===== src/rtl/lfsr_gen.sv =====
// Galois LFSR sequence generator with seed load, zero-seed protection and wrap detection.
// Define LFSR_PERIOD_EN to add the measured-period outputs PERIOD / PERIOD_VALID.
module lfsr_gen #(
  parameter int unsigned           WIDTH = 16,
  parameter logic [WIDTH-1:0]      TAPS  = 16'hB400,
  parameter logic [WIDTH-1:0]      SEED  = 16'hACE1
) (
  input  logic             CLK,
  input  logic             RESET,
  input  logic             EN,
  input  logic             LOAD,
  input  logic [WIDTH-1:0] SEED_IN,
  output logic [WIDTH-1:0] Q,
  output logic             WRAP,
`ifdef LFSR_PERIOD_EN
  output logic             ZERO_ERR,
  output logic [WIDTH-1:0] PERIOD,
  output logic             PERIOD_VALID
`else
  output logic             ZERO_ERR
`endif
);

  if (WIDTH < 3 || WIDTH > 32) begin : g_bad_width
    $fatal(1, "lfsr_gen: WIDTH must be in 3..32");
  end
  if (SEED == '0) begin : g_bad_seed
    $fatal(1, "lfsr_gen: SEED must be nonzero");
  end
  if (TAPS[WIDTH-1] == 1'b0) begin : g_bad_taps
    $fatal(1, "lfsr_gen: TAPS[WIDTH-1] must be set");
  end

  logic [WIDTH-1:0] q_q, q_d;
  logic [WIDTH-1:0] ref_q, ref_d;
  logic [WIDTH-1:0] cnt_q, cnt_d;
  logic             wrap_q, wrap_d;
  logic             zerr_q, zerr_d;
  logic [WIDTH-1:0] step_val;
  logic [WIDTH-1:0] cnt_inc;

  assign step_val = (q_q >> 1) ^ (q_q[0] ? TAPS : '0);
  assign cnt_inc  = cnt_q + 1'b1;

`ifdef LFSR_PERIOD_EN
  logic [WIDTH-1:0] period_q, period_d;
  logic             pvalid_q, pvalid_d;
`endif

  always_comb begin
    q_d    = q_q;
    ref_d  = ref_q;
    cnt_d  = cnt_q;
    wrap_d = 1'b0;
    zerr_d = zerr_q;
`ifdef LFSR_PERIOD_EN
    period_d = period_q;
    pvalid_d = pvalid_q;
`endif
    if (LOAD) begin
      // A zero seed would lock the register; substitute SEED and flag it.
      if (SEED_IN != '0) begin
        q_d   = SEED_IN;
        ref_d = SEED_IN;
      end else begin
        q_d    = SEED;
        ref_d  = SEED;
        zerr_d = 1'b1;
      end
      cnt_d = '0;
`ifdef LFSR_PERIOD_EN
      pvalid_d = 1'b0;
`endif
    end else if (EN) begin
      q_d = step_val;
      if (step_val == ref_q) begin
        wrap_d = 1'b1;
        cnt_d  = '0;
`ifdef LFSR_PERIOD_EN
        period_d = cnt_inc;
        pvalid_d = 1'b1;
`endif
      end else begin
        cnt_d = cnt_inc;
      end
    end
  end

  always_ff @(posedge CLK) begin
    if (RESET) begin
      q_q    <= SEED;
      ref_q  <= SEED;
      cnt_q  <= '0;
      wrap_q <= 1'b0;
      zerr_q <= 1'b0;
`ifdef LFSR_PERIOD_EN
      period_q <= '0;
      pvalid_q <= 1'b0;
`endif
    end else begin
      q_q    <= q_d;
      ref_q  <= ref_d;
      cnt_q  <= cnt_d;
      wrap_q <= wrap_d;
      zerr_q <= zerr_d;
`ifdef LFSR_PERIOD_EN
      period_q <= period_d;
      pvalid_q <= pvalid_d;
`endif
    end
  end

  assign Q        = q_q;
  assign WRAP     = wrap_q;
  assign ZERO_ERR = zerr_q;
`ifdef LFSR_PERIOD_EN
  assign PERIOD       = period_q;
  assign PERIOD_VALID = pvalid_q;
`endif

endmodule

===== config.mk =====
export PLATFORM = asap7
export DESIGN_NAME = lfsr_gen
export DESIGN_NICKNAME = d
export VERILOG_FILES = /design/src/rtl/lfsr_gen.sv
export SDC_FILE = /design/constraint.sdc
export NUM_CORES = 1
export LEC_CHECK = 0
export BUFFER_PORTS_ARGS = -buffer_cell BUFx2_ASAP7_75t_R
export CAP_MARGIN = 15
export CORE_MARGIN = 2
export CORE_UTILIZATION = 43
export CORNER = WC
export CTS_BUF_LIST = BUFx2_ASAP7_75t_R
export DETAILED_ROUTE_END_ITERATION = 6
export PLACE_DENSITY = 0.71
export SLEW_MARGIN = 20
export SYNTH_ARGS = -nofsm -noshare
export SYNTH_HDL_FRONTEND = slang
export SYNTH_SLANG_ARGS = --single-unit

===== constraint.sdc =====
# times in ps, capacitances in fF
create_clock -name CLK -period 940 [get_ports CLK]
set_input_delay 47 -clock CLK [delete_from_list [all_inputs] [get_ports CLK]]
set_output_delay 47 -clock CLK [all_outputs]
set_load 1 [all_outputs]

* After elaboration in Yosys (flattened, before gate mapping)
Index checks and enable logic that the tools add are counted.
** Storage, ports and cells
- Register bits after elaboration :: 34
- Bits of input ports :: 20
- Logic and storage cells :: 17
** Operators by class
- Reduce and logical (&&, ||, !) cells :: 4
- Equality and inequality tests :: 1
- Muxes and demuxes :: 5
- Bitwise logic cells :: 3
** Operators by type and width (count)
- 16-bit two-way mux :: 4
- 16-bit == test :: 1
- 16-bit nonzero test :: 1
- 15-bit by 16-bit XOR with 16-bit output :: 1
- 3-bit OR reduction :: 1
- 1-bit inverter :: 2
- 2-bit AND reduction :: 1
- 2-bit nonzero test :: 1
- 1-bit two-way mux :: 1

* Depth between registers and ports, before layout
Gate-level depths: netlist of the first run.
- Depth in word-level cells :: 4
- Mapped depth :: 6

* Worst setup path after synthesis of the first run
OpenSTA, ideal clock, no wires.
- Path type :: register to register
- Start :: reg q_q[0] (netlist: Q[0])
- End :: reg wrap_q (netlist: WRAP)
- Data arrival time :: 303.8 ps
- Clock period less this slack :: 333.7 ps
- Setup slack :: 606.3 ps
- Stages on the path, launching flop included :: 6
- Cells stage by stage :: DFFHQNx1 -> BUFx6f -> XOR2x2 -> XOR2x1 -> AND5x1 -> AND5x2
** Between the ends
- Word-level cells in the longest chain between the ends :: 4
** Ends and longest elaborated chain
- start, declared :: line 34 : logic [WIDTH-1:0] q_q, q_d;
- start signal, assigned :: line 101 : q_q <= q_d;
- 16-bit two-way mux :: line 42 : assign step_val = (q_q >> 1) ^ (q_q[0] ? TAPS : '0);
- 15-bit by 16-bit XOR with 16-bit output :: line 42
- 16-bit == test :: line 76 : if (step_val == ref_q) begin
- 1-bit two-way mux :: line 76
- end signal, assigned :: line 104 : wrap_q <= wrap_d;
- end, declared :: line 37 : logic wrap_q, wrap_d;
No other way between the ends.
A chain may end at the register's enable or synchronous reset.

* Worst setup path after layout of the first run
Ends and elaborated chain as after synthesis.

==> key figures, run 1 <==
Timing
  – Fmax: 2760 MHz
  – Unrepaired setup endpoints after global routing: false
  – Fin crit share: 38.5%
  – Fin Setup TNS: 0 ps
  – Max-slew headroom: 43.3%
  – Fin. Hold Viols: 0
  – Setup Skew: 6.29 ps
  – Max Transition Viols Final: 0
  – Setup violations, final: 0
  – Worst slew pin tran: 181 ps
  – Min cycle time layout: 362 ps

Die
  – Die ar.: 144 um2
  – Die Ht: 12.0 um
  – Row Count: 29
  – Initial Util: 44.4%
  – I/O Pins: 38
  – Core area: 62.2 um2
  – Die X-Extent: 12.0 um

Min path
  – Hold crit path type: input port to flip-flop
  – Hold Path Origin: SEED_IN[12]

Setup path
  – Cell family contributing the most delay on the critical path: flip-flops
  – Critical path endpoint category: flip-flop
  – Crit path buf inv count: 0
  – CP required: 997 ps
  – WS Path Type: flip-flop to flip-flop
  – Worst reg2reg setup slack: 578 ps
  – Slowest-stage cell, CP: DFFHQNx1
  – Crit. Startpoint: Q[0]$_SDFFE_PP1P_
  – Critical Path, Cell by Cell: XOR2x2, XOR2x1, AND5x1, AND5x2
  – Crit-path max cell delay: 122 ps
  – Worst Path Arrival: 419 ps
  – R2R Path Start: Q[0]$_SDFFE_PP1P_
  – CP startpoint kind: flip-flop
  – Crit path max fanout: 6

Drt
  – 1st-iter DRT viols: 98
  – Drt via density: 6.20
  – WL final: 569 um
  – ANT nets after route: 0
  – Routed wire per std cell: 1.81 um
  – Routed via count: 1,946
  – 1st-pass router iterations: 4
  – # DRC: 0

Yosys
  – Avg Inst Size Synth: 0.125 um2
  – Syn Std Cell Area: 27.6 um2
  – Cells after Synth: 221
  – FF+latch count, synth: 34
  – Synth warn: 1
  – Mapped Nets: 241
  – Yosys cell types: 30
  – Seq/Total Area, Yosys: 35.9%

Clock tree
  – Root Buffer: BUFx2
  – # Post-CTS Setup Buffers: 0
  – CTS resizes: 0
  – Max clock buf depth: 2
  – CTS tree: built
  – Num Clock Sinks: 34
  – Htree depth: 2
  – Post-CTS Hold Buffers: 0
  – Worst-Skew Late Latency: 77 ps
  – TritonCTS buffer count: 5
  – Clock-pin transition on the worst setup and hold timing paths: 50 ps

Power
  – Power Density: 2320 nW/um2
  – Leakage: 337 nW
  – Worst vdd ir: 0.553 mV

Placement
  – IO buf count: 37
  – GPL Wtd Cong: 0.551
  – DP HPWL: 430 um
  – Post-DP Area: 31.0 um2

Global route
  – Global Route Usage Sum: 4.78%
  – First-pass GRT wire length: 902 um
  – Largest net degree at the start of global routing: 42
  – Overflow after GRT: 0
  – Number of global-route vias before repair: 1,820

Run
  – Max cap viols: 0

Cells and area
  – Inserted Diodes: 0
  – Fraction of layout cells with a size suffix above 1: 39.1%
  – Fill count: 357
  – Nets: 275
  – Fin area: 31.9 um2
  – Area delta synth->final: 15.4%

Status
  – Status: finished, final reports clean
==> power breakdown <==
part / internal, mW / leakage (nW) / total, mW / switching (mW)
clock network: 0.00551 / 7.07 / 0.0169 / 0.0113
logic: 0.0108 / 227 / 0.0190 / 0.00796
registers: 0.0357 / 103 / 0.0381 / 0.00225
==> cells by family after synthesis <==
| kind of cell | after synthesis | synth area share, % |
|---|---|---|
| AND/OR/NAND/NOR | 69 | 23.6 |
| buffers and inverters | 35 | 7.39 |
| flip-flops | 34 | 35.9 |
| AO/OA/AOI/OAI | 66 | 23.1 |
| XOR/XNOR | 17 | 10.0 |
==> placed cells by master, fill, tap and decap left out, drive strengths merged <==
cell,n
OR4,3
AND2,8
OR2,10
XOR2,5
AOI21,1
NOR3,2
OA21,14
INV,24
DFFHQN,34
AO21,45
AO22,2
NOR2,27
AND3,1
OA221,1
BUF,46
XNOR2,12
NAND2,13
AND5,2
AND4,2
OA211,2
AO221,1
OR3,1
==> worst paths after layout <==
check             cells past startpoint                    end
setup / recovery                      4        WRAP$_SDFF_PP0_
hold / removal                        3     Q[12]$_SDFFE_PP0P_
setup reg to reg                      4        WRAP$_SDFF_PP0_
hold reg to reg                       2  ZERO_ERR$_SDFFE_PP0P_
==> Yosys cell counts <==
master	instances	share of area [%]
INVx1	21	3.3
OA21x2	14	5.2
XOR2x2	3	1.7
OR2x2	9	2.9
AND3x1	1	0.32
OR4x1	3	1.1
BUFx2	9	2.4
AOI21x1	1	0.42
AND4x1	2	0.74
NOR2x1	27	8.6
AO21x1	44	14
XNOR2x1	1	0.63
INVx2	1	0.21
AND2x2	8	2.5
AO22x1	2	0.95
OR2x4	1	0.42
NAND2x1	13	4.1
AO21x2	1	0.37
BUFx6f	1	0.53
XNOR2x2	11	6.4
BUFx3	3	0.95
AO221x1	1	0.53
AND5x2	1	1.1
AND5x1	1	0.42
OA221x2	1	0.84
DFFHQNx1	34	36
OA211x2	2	0.84
OR3x1	1	0.32
NOR3x1	2	1.2
XOR2x1	2	1.3
==> sequential cells by signal, indices dropped and copies added, names as in the netlist <==
signal    cells
ref_q        16
Q            16
ZERO_ERR      1
WRAP          1
==> per-stage QoR <==
step / cells / hold WS, ps / power (mW) / worst slack [ps] / util, %
6_report: 314 / 6.07 / 0.0739 / 578 / 51.3
5_1_grt: 314 / 0.597 / 0.0762 / 570 / 51.3
4_1_cts: 312 / 3.88 / 0.0738 / 578 / 50.8
3_5_place_dp: 304 / 96.8 / 0.0582 / 551 / 49.9
3_3_place_gp: 304 / 97.3 / 0.0581 / 553 / 49.9
2_1_floorplan: 221 / 62.5 / 0.0544 / 606 / -
==> layout make-up <==
type | count | area, um2 | share of cell area (%)
clock buffers | 6 | 0.437 | 1.37
multi-input cells | 152 | 15.7 | 49.2
well taps | 58 | 1.69 | 5.31
inverters | 22 | 0.977 | 3.07
flip-flops and latches | 34 | 9.91 | 31.1
repair buffers | 40 | 3.06 | 9.61
clock inverters | 2 | 0.117 | 0.366
==> metal layers <==
| layer | share of wire [%] | vias up | wire, um | global-route usage, % |
|---|---|---|---|---|
| M1 | - | 786 | - | - |
| M5 | 4.2 | 0 | 24 | 1.94 |
| M7 | 0 | - | 0 | 0 |
| M3 | 44 | 93 | 253 | 8.93 |
| M2 | 43 | 1042 | 246 | 10.4 |
| M4 | 7.7 | 25 | 44 | 2.13 |
| M6 | 0 | 0 | 0 | 0 |
==> tightest hold or removal path, cell delays in order <==
cell and delay (ps):
BUFx2 26, NAND2x1 20, AOI21x1 16
Note: power is estimated with default switching activity, not from simulation.
==> inputs of run 2 (changes only) <==
--- a/config.mk
+++ b/config.mk
@@ -5,6 +5,7 @@
 export SDC_FILE = /design/constraint.sdc
 export NUM_CORES = 1
 export LEC_CHECK = 0
+export ABC_AREA = 1
 export BUFFER_PORTS_ARGS = -buffer_cell BUFx2_ASAP7_75t_R
 export CAP_MARGIN = 15
 export CORE_MARGIN = 2
==> constraint.sdc (replaced) <==
# times in ps, capacitances in fF
create_clock -name CLK -period 340 [get_ports CLK]
set_input_delay 17 -clock CLK [delete_from_list [all_inputs] [get_ports CLK]]
set_output_delay 17 -clock CLK [all_outputs]
set_load 1 [all_outputs]
==> run 2 against run 1 <==
  * Sequential power rose to 2.8 times the previous value
  * Die area is 3.9% higher
  * Via count grew 6.7%
  * Synthesized cell count grew 5.9%
  * Highest routed layer unchanged
==> key figures, run 2 <==
Yosys
  – Post-synth top area share: 33.9% (-2.0 points)
  – Cells after Synth: 234 (+5.9%)
  – Avg Inst Size Synth: 0.125 um2 (about the same)
  – Xor-xnor portion of the synthesized cell area: 6.13% (-3.9 points)
  – Largest area contributor in the netlist: DFFHQNx1
  – FF+latch count, synth: 34 (unchanged)
  – Post-synth top cells: 34 x DFFHQNx1, 31 x INVx1, 24 x NOR2x1
  – Area contributors post-synth: DFFHQNx1 34%, OAI21x1 8.4%, NOR2x1 7.2%
  – Most frequent cell after synthesis: DFFHQNx1
  – Post-synthesis simple-gate area fraction: 20.9% (-2.7 points)
  – Seq/Total Area, Yosys: 33.9% (-2.0 points)
  – Post-synthesis adder-cell area fraction: 0% (unchanged)
  – Yosys cell types: 31 (+3.3%)
  – Largest family of logic cells by synthesized area: compound AO/OA/AOI/OAI gates
  – Async SR Flop Fraction: 0% (unchanged)
  – Synth Flop Type: DFFHQNx1
  – Syn Std Cell Area: 29.2 um2 (+5.9%)
  – Mapped Nets: 254 (+5.4%)
  – Synth warn: 1 (unchanged)
  – Compound-gate portion of the synthesized area: 29.8% (+6.7 points)

Status
  – Status: finished, final reports clean

Die
  – Row Count: 29 (unchanged)
  – Core area: 63.8 um2 (+2.7%)
  – Die X-Extent: 12.2 um (+1.9%)
  – I/O Pins: 38 (unchanged)
  – Die ar.: 150 um2 (+3.9%)
  – Initial Util: 45.8% (+1.4 points)
  – Die Ht: 12.2 um (+1.9%)

Drt
  – 1st-iter DRT viols: 62 (-37%)
  – WL final: 617 um (+8.4%)
  – ANT nets after route: 0 (unchanged)
  – Drt via density: 5.88 (-5.1%)
  – # DRC: 0 (unchanged)
  – Routed wire per std cell: 1.75 um (-3.5%)
  – 1st-pass router iterations: 2 (-2)
  – Routed via count: 2,076 (+6.7%)

Clock tree
  – # Post-CTS Setup Buffers: 0 (unchanged)
  – TritonCTS buffer count: 5 (unchanged)
  – Max clock buf depth: 2 (unchanged)
  – Root Buffer: BUFx2
  – CTS tree: built
  – Num Clock Sinks: 34 (unchanged)
  – Clock-pin transition on the worst setup and hold timing paths: 53 ps (+3 ps)
  – Htree depth: 2 (unchanged)
  – Worst-Skew Late Latency: 79 ps (+2 ps)

Global route
  – Overflow after GRT: 0 (unchanged)
  – First-pass GRT wire length: 999 um (+11%)
  – Number of global-route vias before repair: 2,033 (+12%)
  – Largest net degree at the start of global routing: 27 (-36%)
  – Global Route Usage Sum: 5.23% (+0.45 points)

Timing
  – Setup Skew: 7.14 ps (+0.846 ps)
  – Setup violations, final: 0 (unchanged)
  – Min cycle time layout: 314 ps
  – Unrepaired setup endpoints after global routing: false
  – Fmax: 3180 MHz
  – Fin. Hold Viols: 0 (unchanged)
  – Max Transition Viols Final: 0 (unchanged)
  – Fin Setup TNS: 0 ps (unchanged)
  – Fin crit share: 92.4%
  – Worst slew pin tran: 153 ps (-29.0 ps)
  – Max-slew headroom: 52.3% (+9.1 points)

Setup path
  – CP required: 323 ps (-674 ps)
  – Cell family contributing the most delay on the critical path: flip-flops
  – Crit-path max cell delay: 116 ps (-7 ps)
  – Crit. Startpoint: Q[0]$_SDFFE_PP1P_
  – CP startpoint kind: flip-flop
  – Slowest-stage cell, CP: DFFHQNx1
  – Worst Path Arrival: 297 ps (-122 ps)
  – WS Path Type: flip-flop to output pin
  – Crit path buf inv count: 3 (+3)
  – Crit path max fanout: 4 (-2)
  – Critical Path, Cell by Cell: BUFx2, INVx1, BUFx2
  – CP most frequent cell: BUFx2
  – Critical path endpoint category: output pin
  – R2R Path Start: Q[0]$_SDFFE_PP1P_

Cells and area
  – Fill count: 384 (+7.6%)
  – Commonest non-fill, non-tap cells in the layout: 68 x BUFx2, 34 x DFFHQNx1, 31 x INVx1
  – Inserted Diodes: 0 (unchanged)
  – Nets: 314 (+14%)
  – Area delta synth->final: 20.1%
  – Fraction of layout cells with a size suffix above 1: 42.7% (+3.6 points)
  – Commonest non-fill, non-tap cell in the layout: BUFx2
  – Fin area: 35.1 um2 (+10%)

Power
  – Comb power frac: 27.1% (+1.4 points)
  – Leakage: 377 nW (+12%)
  – Clk pwr share: 22.6% (-0.2 points)
  – Flop pwr share: 50.3% (-1.2 points)
  – Switching portion of total power: 31.8% (+2.6 points)
  – Switch Pwr: 0.0666 mW (+210%)
  – Worst vdd ir: 1.50 mV (+170%)
  – Power Density: 5970 nW/um2 (+160%)
  – Internal power: 0.143 mW (+170%)

Min path
  – Hold crit path type: input port to flip-flop
  – Hold Path Origin: SEED_IN[12]

Placement
  – GPL Wtd Cong: 0.552 (about the same)
  – IO buf count: 37 (unchanged)
  – DP HPWL: 489 um (+14%)
  – Post-DP Area: 33.1 um2 (+6.6%)

Run
  – Max cap viols: 0 (unchanged)
-- run 2: area by class of cell --
type	count	area [um2]	share of cell area, %
timing repair buffer	63	4.61	13.1
clock buffer	6	0.437	1.24
inverter	37	1.74	4.94
tap	58	1.69	4.81
clock inverter	2	0.117	0.332
multi-input combinational	153	16.6	47.3
sequential	34	9.91	28.2
-- run 2: path summary, 6_finish.rpt --
path / to / slack [ps] / cells past startpoint
hold / removal: ref_q[12]$_SDFFE_PP0P_ / 3 / 3
setup reg to reg: WRAP$_SDFF_PP0_ / 34 / 5
hold reg to reg: ZERO_ERR$_SDFFE_PP0P_ / 82 / 1
setup / recovery: Q[0] / 26 / 3
-- run 2: power by group through the flow --
stage	clock network [mW]	registers, mW	logic (mW)
2_1_floorplan	0	0.108	0.0434
3_3_place_gp	0	0.109	0.0536
3_5_place_dp	0	0.109	0.0539
4_1_cts	0.0474	0.106	0.0568
5_1_grt	0.0504	0.106	0.0600
6_report	0.0474	0.106	0.0568
-- run 2: cell families (layout without fill, tap and decap cells) --
kind of cell,after synthesis,in the layout
DFF,34,34
buffers and inverters,47,108
AOI/OAI and AO/OA,78,78
and+or+nand+nor,64,64
xor gates and xnor gates,11,11
-- run 2: tightest hold or removal path, delay by kind of cell --
kind                   cells  cell delay (ps)
AO/OA/AOI/OAI              1               36
AND/OR/NAND/NOR            1               32
buffers and inverters      1               24
-- run 2: stage by stage --
stage | setup slack (ps) | hold WS [ps] | std cells | power, mW | util (%)
3_5_place_dp | 31.2 | 65.8 | 324 | 0.163 | 51.8
3_3_place_gp | 32.9 | 65.1 | 324 | 0.163 | 51.8
6_report | 25.8 | 3.22 | 353 | 0.210 | 55.0
5_1_grt | 10.8 | 1.29 | 353 | 0.217 | 55.0
4_1_cts | 22.7 | 0.447 | 350 | 0.210 | 54.7
2_1_floorplan | 54.4 | 32.4 | 234 | 0.151 | -
-- run 2: repair_timing --
item                      4_1_cts  5_1_grt
hold endpoints to repair       23        4
resized for setup               0        0
hold buffers                   18        3
-- run 2: metal layers --
layer / global-route usage (%) / vias up / wire length [um]
M1: - / 866 / -
M2: 11.5 / 1085 / 251
M3: 9.90 / 96 / 284
M4: 2.52 / 29 / 56
M5: 1.53 / 0 / 24
M6: 0 / 0 / 0
M7: 0 / - / 0
==> inputs of run 3 (changes only) <==
--- a/config.mk
+++ b/config.mk
@@ -13,6 +13,7 @@
 export CORNER = WC
 export CTS_BUF_LIST = BUFx2_ASAP7_75t_R
 export DETAILED_ROUTE_END_ITERATION = 6
+export HOLD_SLACK_MARGIN = 8.0
 export PLACE_DENSITY = 0.71
 export SLEW_MARGIN = 20
 export SYNTH_ARGS = -nofsm -noshare
==> run 3 against run 2 <==
  * Largest power group unchanged
  * Via count increased by 0.92%
  * Global-route usage is 0.12 points higher
  * Critical path depth unchanged
  * Core utilization rose by 0.57 points
  * Routed wire length rose by 2.1%
  * Worst setup slack better by 1.3 ps
==> key figures, run 3 (synthesis gave the netlist of run 2 again) <==
Drt
  – M3 wire len: 298 um (+4.9%)
  – Routed wire per std cell: 1.76 um (+0.68%)
  – Drt via density: 5.85 (-0.49%)
  – WL M2: 251 um (unchanged)
  – Routed via count: 2,095 (+0.92%)
  – WL final: 630 um (+2.1%)
  – DR WL M4: 58 um (+3.6%)
  – 1st-iter DRT viols: 59 (-4.8%)
  – ANT nets after route: 0 (unchanged)
  – # DRC: 0 (unchanged)
  – 1st-pass router iterations: 3 (+1)

Die
  – I/O Pins: 38 (unchanged)
  – Core area: 63.8 um2 (unchanged)
  – Die X-Extent: 12.2 um (unchanged)
  – Initial Util: 45.8% (unchanged)
  – Die Ht: 12.2 um (unchanged)
  – Die ar.: 150 um2 (unchanged)
  – Row Count: 29 (unchanged)

Power
  – Leakage: 384 nW (+2.0%)
  – Worst vdd ir: 1.51 mV (+0.42%)
  – Power Density: 5930 nW/um2 (-0.67%)
  – Total Power: 0.211 mW (+0.36%)

Placement
  – GPL Wtd Cong: 0.552 (unchanged)
  – IO buf count: 37 (unchanged)
  – DP HPWL: 489 um (unchanged)
  – Place WS: 31.2 ps (unchanged)

Global route
  – GR Util M3: 10.3% (+0.44 points)
  – Number of global-route vias before repair: 2,065 (+1.6%)
  – Global Route Usage Sum: 5.35% (+0.12 points)
  – M2 usage: 11.5% (-0.023 points)
  – Most crowded layer after global routing: M2
  – Largest net degree at the start of global routing: 27 (unchanged)
  – M4 Track Usage GR: 2.63% (+0.11 points)
  – First-pass GRT wire length: 1020 um (+2.0%)
  – Overflow after GRT: 0 (unchanged)

Cells and area
  – Fill count: 388 (+1.0%)
  – Reg area: 9.91 um2 (unchanged)
  – Area of the multi-input gates: 16.6 um2 (unchanged)
  – Commonest non-fill, non-tap cells in the layout: 73 x BUFx2, 34 x DFFHQNx1, 31 x INVx1
  – Nets: 319 (+1.6%)
  – Inserted Diodes: 0 (unchanged)
  – Fraction of layout cells with a size suffix above 1: 43.7% (+0.95 points)
  – Commonest non-fill, non-tap cell in the layout: BUFx2
  – Area delta synth->final: 21.4%

Setup path
  – Critical path endpoint category: output pin
  – WS Path Type: flip-flop to output pin
  – Slowest-stage cell, CP: DFFHQNx1
  – CP most frequent cell: BUFx2
  – R2R Path Start: Q[0]$_SDFFE_PP1P_
  – Reg2reg path depth: 5 (unchanged)
  – Crit path max fanout: 4 (unchanged)
  – Critical Path, Cell by Cell: BUFx2, INVx1, BUFx2
  – CP startpoint kind: flip-flop
  – Crit-path max cell delay: 115 ps (about the same)
  – Worst Path Arrival: 296 ps (about the same)
  – CP required: 323 ps (about the same)
  – Crit. Startpoint: Q[0]$_SDFFE_PP1P_

Clock tree
  – Num Clock Sinks: 34 (unchanged)
  – Root Buffer: BUFx2
  – # Post-CTS Setup Buffers: 0 (unchanged)
  – Worst-Skew Late Latency: 78 ps (about the same)
  – Clock-pin transition on the worst setup and hold timing paths: 52 ps (-2 ps)
  – TritonCTS buffer count: 5 (unchanged)
  – CTS resizes: 0 (unchanged)
  – CTS tree: built
  – Max clock buf depth: 2 (unchanged)
  – Post-CTS Hold Buffers: 26 (+8)
  – Htree depth: 2 (unchanged)

Timing
  – Unrepaired setup endpoints after global routing: false
  – Setup Skew: 6.66 ps (-0.477 ps)
  – Fin crit share: 92.0% (-0.39 points)
  – Min cycle time layout: 313 ps (-1.31 ps)
  – Worst Hold Slack: 19.4 ps (+16.2 ps)
  – Max Transition Viols Final: 0 (unchanged)
  – Final worst slack: 27.2 ps (+1.31 ps)
  – Max-slew headroom: 52.1% (-0.28 points)
  – Fin Setup TNS: 0 ps (unchanged)
  – Setup violations, final: 0 (unchanged)
  – Fmax: 3200 MHz (+0.42%)
  – Fin. Hold Viols: 0 (unchanged)
  – Worst slew pin tran: 153 ps (+0.883 ps)

Min path
  – Hold crit path type: input port to flip-flop
  – Hold depth: 4 (+1)
  – Hold Path Origin: SEED_IN[1]

Run
  – Max cap viols: 0 (unchanged)

Status
  – Status: finished, final reports clean
-- run 3: cell types whose count changed in the layout (fill, tap and decap cells not counted) --
cell | previous run | this run
BUFx2 | 68 | 73
-- run 3: per-stage QoR --
stage	cells	cell area [um2]	util, %
2_1_floorplan	234	29.2	-
3_3_place_gp	324	33.1	51.8
3_5_place_dp	324	33.1	51.8
4_1_cts	358	35.5	55.6
5_1_grt	358	35.5	55.6
6_report	358	35.5	55.6
-- run 3: final cells by class --
| type | instances | area share, % |
|---|---|---|
| multi-input combinational | 153 | 46.9 |
| inverter | 37 | 4.89 |
| clock inverter | 2 | 0.329 |
| sequential | 34 | 27.9 |
| timing repair buffer | 68 | 14.0 |
| clock buffer | 6 | 1.23 |
| tap | 58 | 4.76 |
-- run 3: layer usage --
metal  share of wire (%)  up-vias
M2                    40     1098
M5                   3.5        0
M6                     0        0
M4                   9.2       26
M1                     -      876
M3                    47       95
M7                     0        -
-- run 3: where the power goes --
part           switching (mW)  total [mW]  leakage [nW]  internal, mW
combinational          0.0284      0.0577           275        0.0290
clock                  0.0320      0.0472          7.07        0.0152
sequential            0.00639       0.106           102        0.0991
total                  0.0668       0.211           384         0.143
-- run 3: worst paths after layout --
check	endpoint	slack (ps)
max	Q[0]	27
min	ref_q[1]$_SDFFE_PP0P_	19
max reg2reg	WRAP$_SDFF_PP0_	35
min reg2reg	ZERO_ERR$_SDFFE_PP0P_	83
-- run 3: worst max-delay path: cells and delay by family, from the launching register on --
family	cells	cell delay [ps]
flops	1	115
buf+inv	3	102
